`src/rtl/decoder_rr_arbiter_pkg.sv`:
```
// Shared types and constants for the round-robin decoder arbiter.
package decoder_arb_pkg;

    localparam int N_REQ = 8;
    localparam int IDX_W = 3;

    typedef enum logic [1:0] {
        IDLE    = 2'd0,
        GRANT   = 2'd1,
        RELEASE = 2'd2
    } state_t;

endpackage

```
`src/rtl/decoder_rr_arbiter_if.sv`:
```
// Request/grant bus between the requesters and the arbiter.
interface decoder_rr_arbiter_if;
    import decoder_arb_pkg::*;

    logic [N_REQ-1:0] req;
    logic [N_REQ-1:0] done;
    logic [IDX_W-1:0] grant_idx;
    logic             grant_en;
    logic [N_REQ-1:0] grant;
    logic             busy;
    logic             timeout;

    // Requester side drives req/done and observes the grant.
    modport master (
        output req, done,
        input  grant_idx, grant_en, grant, busy, timeout
    );

    // Arbiter side.
    modport slave (
        input  req, done,
        output grant_idx, grant_en, grant, busy, timeout
    );
endinterface

```
`src/rtl/decoder.sv`:
```
// 3-to-8 decoder output stage: one-hot S from select A, all-zero when E is low.
module Decoder (
    input  logic [2:0] A,
    input  logic       E,
    output logic [7:0] S
);
    // One-hot decode gated by the enable.
    always_comb begin
        S = '0;
        if (E) S = 8'(1) << A;
    end
endmodule

```
`src/rtl/rr_priority_pick.sv`:
```
// Rotating-priority selector: first set request at or after ptr, wrapping 7 -> 0.
module rr_priority_pick
    import decoder_arb_pkg::*;
(
    input  logic [N_REQ-1:0] req,
    input  logic [IDX_W-1:0] ptr,
    output logic [IDX_W-1:0] idx,
    output logic             any
);
    logic [IDX_W-1:0] cand;

    // Scan upward from ptr; the modulo-8 wrap comes from the 3-bit add.
    always_comb begin
        idx  = ptr;
        any  = 1'b0;
        cand = '0;
        for (int i = 0; i < N_REQ; i++) begin
            cand = ptr + IDX_W'(i);
            if (!any && req[cand]) begin
                idx = cand;
                any = 1'b1;
            end
        end
    end
endmodule

```
`src/rtl/decoder_rr_arbiter.sv`:
```
// Round-robin arbiter sharing one 3-to-8 decoder among eight requesters.
// A grant is held until the owner releases it or MAX_HOLD cycles elapse.
module decoder_rr_arbiter #(
    parameter int N_REQ    = 8,
    parameter int IDX_W    = 3,
    parameter int MAX_HOLD = 16
) (
    input  logic                 clk,
    input  logic                 rst_n,
    decoder_rr_arbiter_if.slave  bus
);
    import decoder_arb_pkg::*;

    // The decoder select is 3 bits wide, so only an 8-way arbiter is meaningful.
    if (N_REQ != decoder_arb_pkg::N_REQ || IDX_W != decoder_arb_pkg::IDX_W) begin : g_bad_width
        $error("decoder_rr_arbiter: N_REQ must be 8 and IDX_W must be 3");
    end
    if (MAX_HOLD < 2 || MAX_HOLD > 256) begin : g_bad_hold
        $error("decoder_rr_arbiter: MAX_HOLD must be in 2..256");
    end

    localparam int              HC_W      = $clog2(MAX_HOLD);
    localparam logic [HC_W-1:0] HOLD_LAST = HC_W'(MAX_HOLD - 1);

    state_t           state_q, state_d;
    logic [IDX_W-1:0] ptr_q, ptr_d;
    logic [IDX_W-1:0] grant_idx_q, grant_idx_d;
    logic             grant_en_q, grant_en_d;
    logic [HC_W-1:0]  hold_cnt_q, hold_cnt_d;
    logic             timeout_q, timeout_d;

    logic [IDX_W-1:0] pick_idx;
    logic             pick_any;
    logic             rel_done, rel_drop, rel_limit;

    rr_priority_pick u_pick (
        .req (bus.req),
        .ptr (ptr_q),
        .idx (pick_idx),
        .any (pick_any)
    );

    // Only the owner's done/req bits can end a grant.
    assign rel_done  = bus.done[grant_idx_q];
    assign rel_drop  = !bus.req[grant_idx_q];
    assign rel_limit = (hold_cnt_q == HOLD_LAST);

    // State and output registers; reset clears the grant immediately.
    always_ff @(posedge clk or negedge rst_n) begin
        if (!rst_n) begin
            state_q     <= IDLE;
            ptr_q       <= '0;
            grant_idx_q <= '0;
            grant_en_q  <= 1'b0;
            hold_cnt_q  <= '0;
            timeout_q   <= 1'b0;
        end else begin
            state_q     <= state_d;
            ptr_q       <= ptr_d;
            grant_idx_q <= grant_idx_d;
            grant_en_q  <= grant_en_d;
            hold_cnt_q  <= hold_cnt_d;
            timeout_q   <= timeout_d;
        end
    end

    // Next-state logic: arbitrate in IDLE, hold in GRANT, advance ptr in RELEASE.
    always_comb begin
        state_d     = state_q;
        ptr_d       = ptr_q;
        grant_idx_d = grant_idx_q;
        grant_en_d  = grant_en_q;
        hold_cnt_d  = hold_cnt_q;
        timeout_d   = 1'b0;
        case (state_q)
            IDLE: begin
                if (pick_any) begin
                    grant_idx_d = pick_idx;
                    grant_en_d  = 1'b1;
                    hold_cnt_d  = '0;
                    state_d     = GRANT;
                end
            end
            GRANT: begin
                if (rel_done || rel_drop || rel_limit) begin
                    grant_en_d = 1'b0;
                    // An owner release on the limit edge wins over the timeout.
                    timeout_d  = rel_limit && !rel_done && !rel_drop;
                    state_d    = RELEASE;
                end else begin
                    hold_cnt_d = hold_cnt_q + HC_W'(1);
                end
            end
            RELEASE: begin
                // Last owner drops to lowest priority in the next arbitration.
                ptr_d   = grant_idx_q + IDX_W'(1);
                state_d = IDLE;
            end
            default: begin
                grant_en_d = 1'b0;
                state_d    = IDLE;
            end
        endcase
    end

    assign bus.grant_idx = grant_idx_q;
    assign bus.grant_en  = grant_en_q;
    assign bus.busy      = (state_q != IDLE);
    assign bus.timeout   = timeout_q;

    Decoder u_dec (
        .A (grant_idx_q),
        .E (grant_en_q),
        .S (bus.grant)
    );
endmodule

```
`src/flat_wrapper.sv`:
```
// flat-port wrapper written by rule: the top's interface ports become plain ports
module decoder_rr_arbiter_flat import decoder_arb_pkg::*;
#(
    parameter int N_REQ    = 8,
    parameter int IDX_W    = 3,
    parameter int MAX_HOLD = 16
)
  (clk, rst_n, bus_req, bus_done, bus_grant_idx, bus_grant_en, bus_grant, bus_busy, bus_timeout);
  decoder_rr_arbiter_if bus_i ();
  input  logic clk;
  input  logic rst_n;
  input wire logic [$bits(bus_i.req)-1:0] bus_req;
  input wire logic [$bits(bus_i.done)-1:0] bus_done;
  output wire logic [$bits(bus_i.grant_idx)-1:0] bus_grant_idx;
  output wire logic [$bits(bus_i.grant_en)-1:0] bus_grant_en;
  output wire logic [$bits(bus_i.grant)-1:0] bus_grant;
  output wire logic [$bits(bus_i.busy)-1:0] bus_busy;
  output wire logic [$bits(bus_i.timeout)-1:0] bus_timeout;
  assign bus_i.req = bus_req;
  assign bus_i.done = bus_done;
  assign bus_grant_idx = bus_i.grant_idx;
  assign bus_grant_en = bus_i.grant_en;
  assign bus_grant = bus_i.grant;
  assign bus_busy = bus_i.busy;
  assign bus_timeout = bus_i.timeout;
  decoder_rr_arbiter #(.N_REQ(N_REQ), .IDX_W(IDX_W), .MAX_HOLD(MAX_HOLD)) u_core (.clk(clk), .rst_n(rst_n), .bus(bus_i));
endmodule
```
`config.mk`:
```
export PLATFORM = asap7
export DESIGN_NAME = decoder_rr_arbiter_flat
export DESIGN_NICKNAME = d
export VERILOG_FILES = /design/src/rtl/decoder_rr_arbiter_pkg.sv /design/src/rtl/decoder_rr_arbiter_if.sv /design/src/rtl/decoder.sv /design/src/rtl/rr_priority_pick.sv /design/src/rtl/decoder_rr_arbiter.sv /design/src/flat_wrapper.sv
export SDC_FILE = /design/constraint.sdc
export NUM_CORES = 1
export LEC_CHECK = 0
export ABC_AREA = 1
export BUFFER_PORTS_ARGS = -buffer_cell BUFx4_ASAP7_75t_R
export CORE_MARGIN = 0.5
export CORE_UTILIZATION = 59
export CORNER = BC
export CTS_CLUSTER_SIZE = 20
export DETAILED_ROUTE_END_ITERATION = 7
export GPL_TIMING_DRIVEN = 0
export HOLD_SLACK_MARGIN = 2.0
export PLACE_DENSITY = 0.93
export SLEW_MARGIN = 20
export SYNTH_ARGS = -nofsm -noshare
export SYNTH_HDL_FRONTEND = slang
export SYNTH_SLANG_ARGS = --single-unit
```
`constraint.sdc`:
```
# times in ps, capacitances in fF
create_clock -name clk -period 321 [get_ports clk]
set_clock_uncertainty 10 [all_clocks]
set_input_delay 0 -clock clk [delete_from_list [all_inputs] [get_ports clk]]
set_output_delay 0 -clock clk [all_outputs]
set_load 10 [all_outputs]
```
Word-level counts from Yosys, hierarchy flattened. Index checks and enable logic that the tools add are counted. Widths: inputs -> output; s select.

Flip-flop bits (word level): 14. Latch bits: 0. Memory bits (writable): 0. Memory bits (read-only): 0. Input port bits: 18. Output and inout port bits: 14. Word-level logic and storage cells: 106. Memories: 0.

Add/sub/neg operators: 9. $mul: 0. Div/mod/pow operators: 0. Order comparisons: 9. Eq/ne operators: 6. Shifts and indexed selects: 1. Multiplexer cells: 47. Bitwise gates (word level): 1. Reductions and logical operators: 27.

Operator list (number): $lt 3x4->1 const B (9); $bmux 1 s3 (10); $mux 1 (22); $mux 3 (7); $add 3x3->3 const B (4); $logic_and 1x1->1 (9); $logic_not 1->1 (9); $mux 4 (2); $mux 8 (1); $pmux 4 s2 (1); $shl 1x3->8 const A (1); $add 3x1->3 const B (2); $add 3x2->3 const B (2); $reduce_and 3->1 (2); $add 4x1->4 const B (1); $eq 4x4->1 const B (1); $mux 2 (2); $ne 2x1->1 const B (2); $pmux 2 s2 (1); $reduce_and 2->1 (2); $reduce_bool 2->1 (2); $pmux 1 s3 (1); $eq 2x1->1 const B (1); $eq 2x2->1 const B (1); 4 further kinds (5).

Longest topological paths before layout. Gate-level depths: netlist of run 1.

Depth in word-level cells: 26. Depth in mapped cells: 16. Mapped depth without buffers: 15.

By module. A second synthesis of run 1 with hierarchy kept.

Cells, all modules: 310. Area, all modules: 34.248 um^2.

By module, submodules not included: decoder_rr_arbiter (times used 1, cells an instance 147, area each 18.298 um^2, seq. area each 5.307 um^2); rr_priority_pick (times used 1, cells an instance 146, area each 14.274 um^2, seq. area each 0.000 um^2); Decoder (times used 1, cells an instance 17, area each 1.677 um^2, seq. area each 0.000 um^2).

Least setup slack after synthesis of run 1. OpenSTA, ideal clock, no wires.

Path kind: reg-to-reg. From: reg u_core.ptr_q[2]. To: reg u_core.state_q[0]. Setup time: 16.1 ps. Arrival time: 270.9 ps. Required time: 294.9 ps. Path slack: 24.0 ps. Cell stages (with the launch flop): 14. Path buffers: 1. Period minus slack after synthesis: 297.0 ps. Cells stage by stage: DFFASRHQNx1 -> BUFx6f -> XNOR2x2 -> OAI21x1 -> INVx3 -> OAI21x1 -> NAND2x1 -> NAND2x2 -> NOR2x2 -> NAND3x2 -> INVx2 -> AOI21x1 -> INVx4 -> NAND2x2.

Longest elaborated chain between the ends: 26. Elaborated cells between the ends (all ways): 47. Classes of those cells: add/sub (7); eq/ne (1); mux (24); reduce/logical (15).

RTL lines: from (decl) (line decoder_rr_arbiter.sv:26) `logic [IDX_W-1:0] ptr_q, ptr_d;`; from (signal assigned) (line decoder_rr_arbiter.sv:59) `ptr_q <= ptr_d;`; branches (longest 23 deep; another with $add 3x1->3); $mux 1 * (line rr_priority_pick.sv:19) `if (!any && req[cand]) begin`; $ne 2x1->1 (no line) *; $reduce_and 2->1 (no line) *; to (signal assigned) (line decoder_rr_arbiter.sv:58) `state_q <= state_d;`; to (decl) (line decoder_rr_arbiter.sv:25) `state_t state_q, state_d;`.

Mark *: on every way between the ends. The select of a mux whose other input is x is not followed. A chain may end at the register's enable or synchronous reset.

Worst setup path after layout of run 1.
From: reg u_core.ptr_q[2]. To: reg u_core.hold_cnt_q[2].

Longest elaborated chain between the ends: 26. Elaborated cells between the ends (all ways): 47. Classes of those cells: add/sub (7); eq/ne (1); mux (24); reduce/logical (15).

RTL lines: branches (longest 23 deep; another with $add 3x1->3); $mux 1 * (line rr_priority_pick.sv:19); $ne 2x1->1 (no line) *; $reduce_and 3->1 (no line) *; to (signal assigned) (line decoder_rr_arbiter.sv:62) `hold_cnt_q <= hold_cnt_d;`; to (decl) (line decoder_rr_arbiter.sv:29) `logic [HC_W-1:0] hold_cnt_q, hold_cnt_d;`.

Marks and branches as above.

==> results.cfg, run 1 <==
[yosys]
yosys-top-cells-area = DFFASRHQNx1 17%, OAI21x1 13%, NOR2x1 13%, NAND2x1 12%, AOI21x1 10%
ys_seq_area_share_pct = 17.5
synthCells = 263
synth_async_sr_flop_share_pct = 100
synth-main-ff-cell = DFFASRHQNx1
syn_area_um2 = 30.4
synth_common_cells = 44 x NOR2x1, 42 x NAND2x1, 34 x OAI21x1
synth.distinct_cells = 31
synth_top_area_share_pct = 17.5
ys.warnings.count = 1
synth_top_area_cell = DFFASRHQNx1
syn_area_per_cell_um2 = 0.115
ys_seq_elements = 14
yosysMostFrequentCell = NOR2x1

[floorplanning]
num_rows = 26
floorplan.initialDensity_pct = 60.7
die_h_um = 8.17
die_w_um = 8.17
core-area_um2 = 50.0
io_pins = 32
die-area_um2 = 66.8

[final_layout]
register_area_um2 = 5.31
nFillCells = 260
antenna_cells_inserted = 0
area_delta_synth_final_pct = 21.8
final_area_um2 = 37.0
final_nets = 342
drive_above_1_share_pct = 28.0
multi_input_area_um2 = 23.0

[grt]
grt_usage_pct = 12.1
grt_max_degree = 15
overflow = 0
grt_pass1_vias = 2285
grt_pass1_wl_mm = 1.03

[worst_hold_path]
hold_class = in -> async

[routing]
drt_iter0_markers = 40
routed-wl-m4_um = 61
antenna_left = 0
postRouteWirelength_um = 617
wire_per_inst_um = 1.65
drc = 0
viasPerCell = 6.59
drtPass1Iterations = 4
wl_m3_um = 329
vias = 2466
wl_m2_um = 217

[sta]
slew_viol_final = 0
whs_ps = 12.7
fin_tns_setup_ps = 0
fin_crit_ps = 309
setup_viol = 0
finalCritPeriodShare_pct = 96.2
slew_headroom_pct = 82.4
rsz0062_at_grt = no
tightest_slew_ps = 56.4
hold_viol = 0
setup_slack_ps = 12.2
timing.fmax_mhz = 3240

[power]
seq_power_share_pct = 9.0
p_int_mw = 0.535
ir_drop_mv = 7.48
p_total_mw = 1.36
clock_power_share_pct = 2.5
swShare_pct = 60.6
comb_power_share_pct = 88.6
p_leak_nw = 21.4
power_density_mw_per_mm2 = 36700
p_switching_mw = 0.824

[placement]
pre_cts_slack_ps = 1.37
gp_congestion = 0.528
place_area_um2 = 35.6
dp_hpwl_um = 481
io_buffers = 31

[worst_setup_path]
worstPathMaxFanout = 10
crit_arrival_ps = 325
endpoint_kind = flop
criticalPathCategory = reg -> reg
cp-startpoint = u_core.ptr_q[2]
critPathLaunchType = flop
crit_required_ps = 337
reg2reg_from = u_core.ptr_q[2]

[cts]
cts_tree = built
clkTransAtPathRegs_ps = 19
clock_sinks = 14
clk_path_buf_depth = 2
numCtsBuffers = 3
insertion_delay_ps = 32
cts_root_buffer = BUFx2
htreeDepth = 1

[flow_run]
cap_violations = 0

[status]
status = completed
critical path, stage by stage (launching register included):
cell and delay [ps]:
DFFASRHQNx1 45, BUFx6f 20, XNOR2x2 34, OAI21x1 22, INVx3 16, OAI21x1 9, NAND2x1 18, NAND2x2 20
NOR2x2 18, NAND3x2 14, INVx2 9, AOI21x1 12, BUFx6f 17, INVx4 9, NAND2x2 14, OAI21x1 9
registers in the layout, indices dropped and copies added, names as in the netlist:
signal / cells
u_core.state_q: 2
u_core.hold_cnt_q: 4
u_core.bus.grant_idx: 3
u_core.bus.timeout: 1
u_core.bus.grant_en: 1
u_core.ptr_q: 3
power groups by stage:
stage	sequential, mW	clock, mW	combinational [mW]
after floorplan	0.121	0	1.01
after global placement	0.123	0	1.13
after detailed placement	0.124	0	1.14
after CTS	0.122	0.0325	1.16
after global routing	0.123	0.0358	1.25
final	0.122	0.0334	1.20
path summary, 6_finish.rpt:
kind                                            to  slack [ps]  depth (start not counted)
setup / recovery              u_core.hold_cnt_q[2]          12                         15
max in group asynchronous     u_core.hold_cnt_q[1]         275                          5
hold reg to reg               u_core.hold_cnt_q[2]          28                          1
hold / removal             u_core.bus.grant_idx[2]          13                          5
min in group clk               u_core.bus.grant_en          17                          7
setup reg to reg              u_core.hold_cnt_q[2]          12                         15
stage by stage:
stage	std cells	utilization, %
2_1_floorplan	276	-
3_3_place_gp	359	71.2
3_5_place_dp	359	71.2
4_1_cts	368	72.7
5_1_grt	374	74.0
6_report	374	74.0
layer usage:
metal  global-route usage [%]  vias to the layer above  share of wire [%]
M3                       26.2                      167                 53
M2                       27.9                     1315                 35
M1                          -                      969                  -
M6                          0                        0                  0
M5                       2.08                        0                1.5
M4                       1.99                       15                9.9
M7                          0                        -                  0
final cells by class:
| class | count | area share (%) |
|---|---|---|
| buffer | 5 | 1.73 |
| tap | 52 | 4.10 |
| inverter | 30 | 3.94 |
| sequential | 14 | 14.3 |
| timing repair buffer | 43 | 11.5 |
| tie | 14 | 1.65 |
| clock buffer | 3 | 0.591 |
| multi-input combinational | 213 | 62.1 |
cell usage in the layout, fill, tap and decap left out, drive strengths merged:
master,instances
AND2,9
AND3,9
AND4,1
AND5,1
AO21,5
AO22,2
AO221,2
AOI21,26
AOI22,3
BUF,51
DFFASRHQN,14
INV,30
NAND2,44
NAND3,8
NOR2,47
NOR3,5
OA21,3
OAI21,34
OAI22,1
OR2,6
TIEHI,14
XNOR2,3
XOR2,4
cells by family after synthesis:
logic type | after synthesis | share of synthesized area, %
xor+xnor | 7 | 3.70
simple gates | 130 | 42.5
compound gates | 76 | 29.2
flops | 14 | 17.5
other cells | 1 | 0.144
buf+inv | 35 | 6.91
timing repair:
action	CTS	global route
hold endpoints to repair	14	0
setup buffers	2	6
hold buffers	4	0
resized for setup	0	1
endpoints found under the setup margin	4	7
pin swaps	1	2
No activity file was read; power rests on OpenSTA's default activity.
==> run 2: changes to the inputs <==
--- a/config.mk
+++ b/config.mk
@@ -8,13 +8,15 @@
 export ABC_AREA = 1
 export BUFFER_PORTS_ARGS = -buffer_cell BUFx4_ASAP7_75t_R
 export CORE_MARGIN = 0.5
-export CORE_UTILIZATION = 59
+export CORE_UTILIZATION = 60
 export CORNER = BC
+export CTS_BUF_LIST = BUFx8_ASAP7_75t_R
+export CTS_CLUSTER_DIAMETER = 30
 export CTS_CLUSTER_SIZE = 20
 export DETAILED_ROUTE_END_ITERATION = 7
 export GPL_TIMING_DRIVEN = 0
 export HOLD_SLACK_MARGIN = 2.0
-export PLACE_DENSITY = 0.93
+export PLACE_DENSITY = 0.94
 export SLEW_MARGIN = 20
 export SYNTH_ARGS = -nofsm -noshare
 export SYNTH_HDL_FRONTEND = slang
==> run 2 against run 1 <==
Net effect:
- non-clock buffer count decreased by 6
- combinational power decreased by 3%
- final cell count decreased by 1.3%
- flip-flop and latch count unchanged
- worst hold slack got worse by 1.1 ps
- sequential power about the same
- setup slack improved by 1.1 ps
- utilization increased by 0.24 points
==> results.cfg, run 2 (synthesis results as in run 1) <==
[grt]
grt_pass1_wl_mm = 1.00
overflow = 0
grt_pass1_vias = 2270
grt_usage_pct = 11.7
grt_max_degree = 15

[worst_setup_path]
crit_arrival_ps = 317
worst_r2r_path_depth = 13
endpoint_kind = flop
crit_slowest_cell = XOR2x2
cpPeakStageDelay_ps = 42
crit_required_ps = 330
critPathLaunchType = flop
criticalPathCategory = reg -> reg
worstPathMaxFanout = 10
crit_chain = BUFx6f -> XOR2x2 -> OAI21x1 -> NAND2x1 -> NAND2x1 -> INVx1 -> NOR2x1 -> INVx1 -> NOR3x1 -> AND2x2 -> INVx1 -> AOI21x1 -> OAI21x1
cp-startpoint = u_core.ptr_q[0]
crit_top_cell = INVx1
reg2reg_from = u_core.ptr_q[0]

[cts]
cts_tree = built
cts_root_buffer = BUFx8
post_cts_resized = 0
clock_sinks = 14
htreeDepth = 1
clkTransAtPathRegs_ps = 10
numCtsBuffers = 3
insertion_delay_ps = 32
clk_path_buf_depth = 2

[final_layout]
regMostFlops = u_core.hold_cnt_q
largest_reg_flops = 4
final_cells = 369
final_area_um2 = 36.8
drive_above_1_share_pct = 26.5
final_nets = 336
layout_commonest_cell = NOR2x1
antenna_cells_inserted = 0
area_delta_synth_final_pct = 21.3
nFillCells = 224
utilization_pct = 74.2
final_cell_mix = 44 x NOR2x1, 42 x NAND2x1, 34 x OAI21x1

[sta]
finalCritPeriodShare_pct = 95.9
timing.fmax_mhz = 3250
fin_crit_ps = 308
slew_headroom_pct = 82.3
fin_tns_setup_ps = 0
slew_viol_final = 0
tightest_slew_ps = 56.8
rsz0062_at_grt = no
hold_viol = 0
setup_viol = 0

[placement]
dp_cells = 359
dp_hpwl_um = 478
place_area_um2 = 35.6
gp_congestion = 0.540
io_buffers = 31

[routing]
drt_iter0_markers = 34
vias = 2419
routed-wl-m4_um = 58
postRouteWirelength_um = 604
wire_per_inst_um = 1.64
wl_m3_um = 318
drc = 0
drtPass1Iterations = 2
wl_m2_um = 217
viasPerCell = 6.56
antenna_left = 0

[floorplanning]
die-area_um2 = 65.8
die_h_um = 8.11
core-area_um2 = 49.7
num_rows = 26
floorplan.initialDensity_pct = 61.2
io_pins = 32
die_w_um = 8.11

[worst_hold_path]
hold_class = in -> async

[power]
power_density_mw_per_mm2 = 37000
p_leak_nw = 21.2
ir_drop_mv = 8.24

[flow_run]
cap_violations = 0

[status]
status = completed
==> run 2: changes by cell type in the layout (fill, tap and decap cells not counted) <==
cell / before / now
BUFx2: 7 / 4
BUFx6f: 5 / 4
BUFx3: 7 / 2
NAND2x2: 3 / 2
NAND2x1: 41 / 42
BUFx8: 0 / 4
==> run 2: worst max-delay path, delay by kind of cell (launching register included) <==
kind            cells  cell delay, ps
xor+xnor            1              42
compound gates      3              41
flops               1              42
buf+inv             4              61
simple gates        5              92
==> run 2: worst paths after layout <==
path                            slack, ps                      end
max in group asynchronous             278          u_core.ptr_q[0]
worst max-delay path                   13  u_core.bus.grant_idx[1]
min in group clk                       16      u_core.bus.grant_en
worst min register to register         28     u_core.hold_cnt_q[2]
worst max register to register         13  u_core.bus.grant_idx[1]
worst min-delay path                   12  u_core.bus.grant_idx[2]
==> run 2: final cells by class <==
type                    count  area, um2  area share, %
plain buffers               5      0.642           1.74
clock buffers               4      0.700           1.90
inverters                  30       1.46           3.96
multi-input cells         213       22.9           62.2
flip-flops and latches     14       5.31           14.4
well taps                  52       1.52           4.12
tie cells                  14      0.612           1.66
repair buffers             37       3.69           10.0
==> run 2: what timing repair did <==
item,in CTS,in global routing
hold buffers,4,0
hold endpoints to repair,14,0
setup buffers,0,2
endpoints found under the setup margin,0,9
==> run 2: metrics by stage <==
step / setup slack (ps) / hold slack (ps) / total power, mW
detailed placement: 1.41 / -0.206 / 1.27
CTS: 0.846 / 11.5 / 1.35
floorplan: 24.0 / -26.9 / 1.13
global route: 4.67 / 13.1 / 1.41
global placement: 5.41 / -0.227 / 1.25
finish: 13.2 / 11.6 / 1.36
==> run 2: metal layers <==
| metal | vias to the layer above | global-route usage (%) | part of all wire (%) |
|---|---|---|---|
| M7 | - | 0 | 0 |
| M6 | 0 | 0 | 0 |
| M5 | 0 | 1.51 | 1.5 |
| M4 | 14 | 1.50 | 9.6 |
| M3 | 153 | 25.8 | 53 |
| M2 | 1295 | 27.4 | 36 |
| M1 | 957 | - | - |
==> run 2: power breakdown <==
group / internal (mW) / switching (mW) / total, mW / leakage [nW]
Combinational: 0.396 / 0.767 / 1.16 / 19.0
Sequential: 0.0963 / 0.0277 / 0.124 / 1.55
Clock: 0.0561 / 0.0225 / 0.0786 / 0.609
Total: 0.548 / 0.817 / 1.36 / 21.2
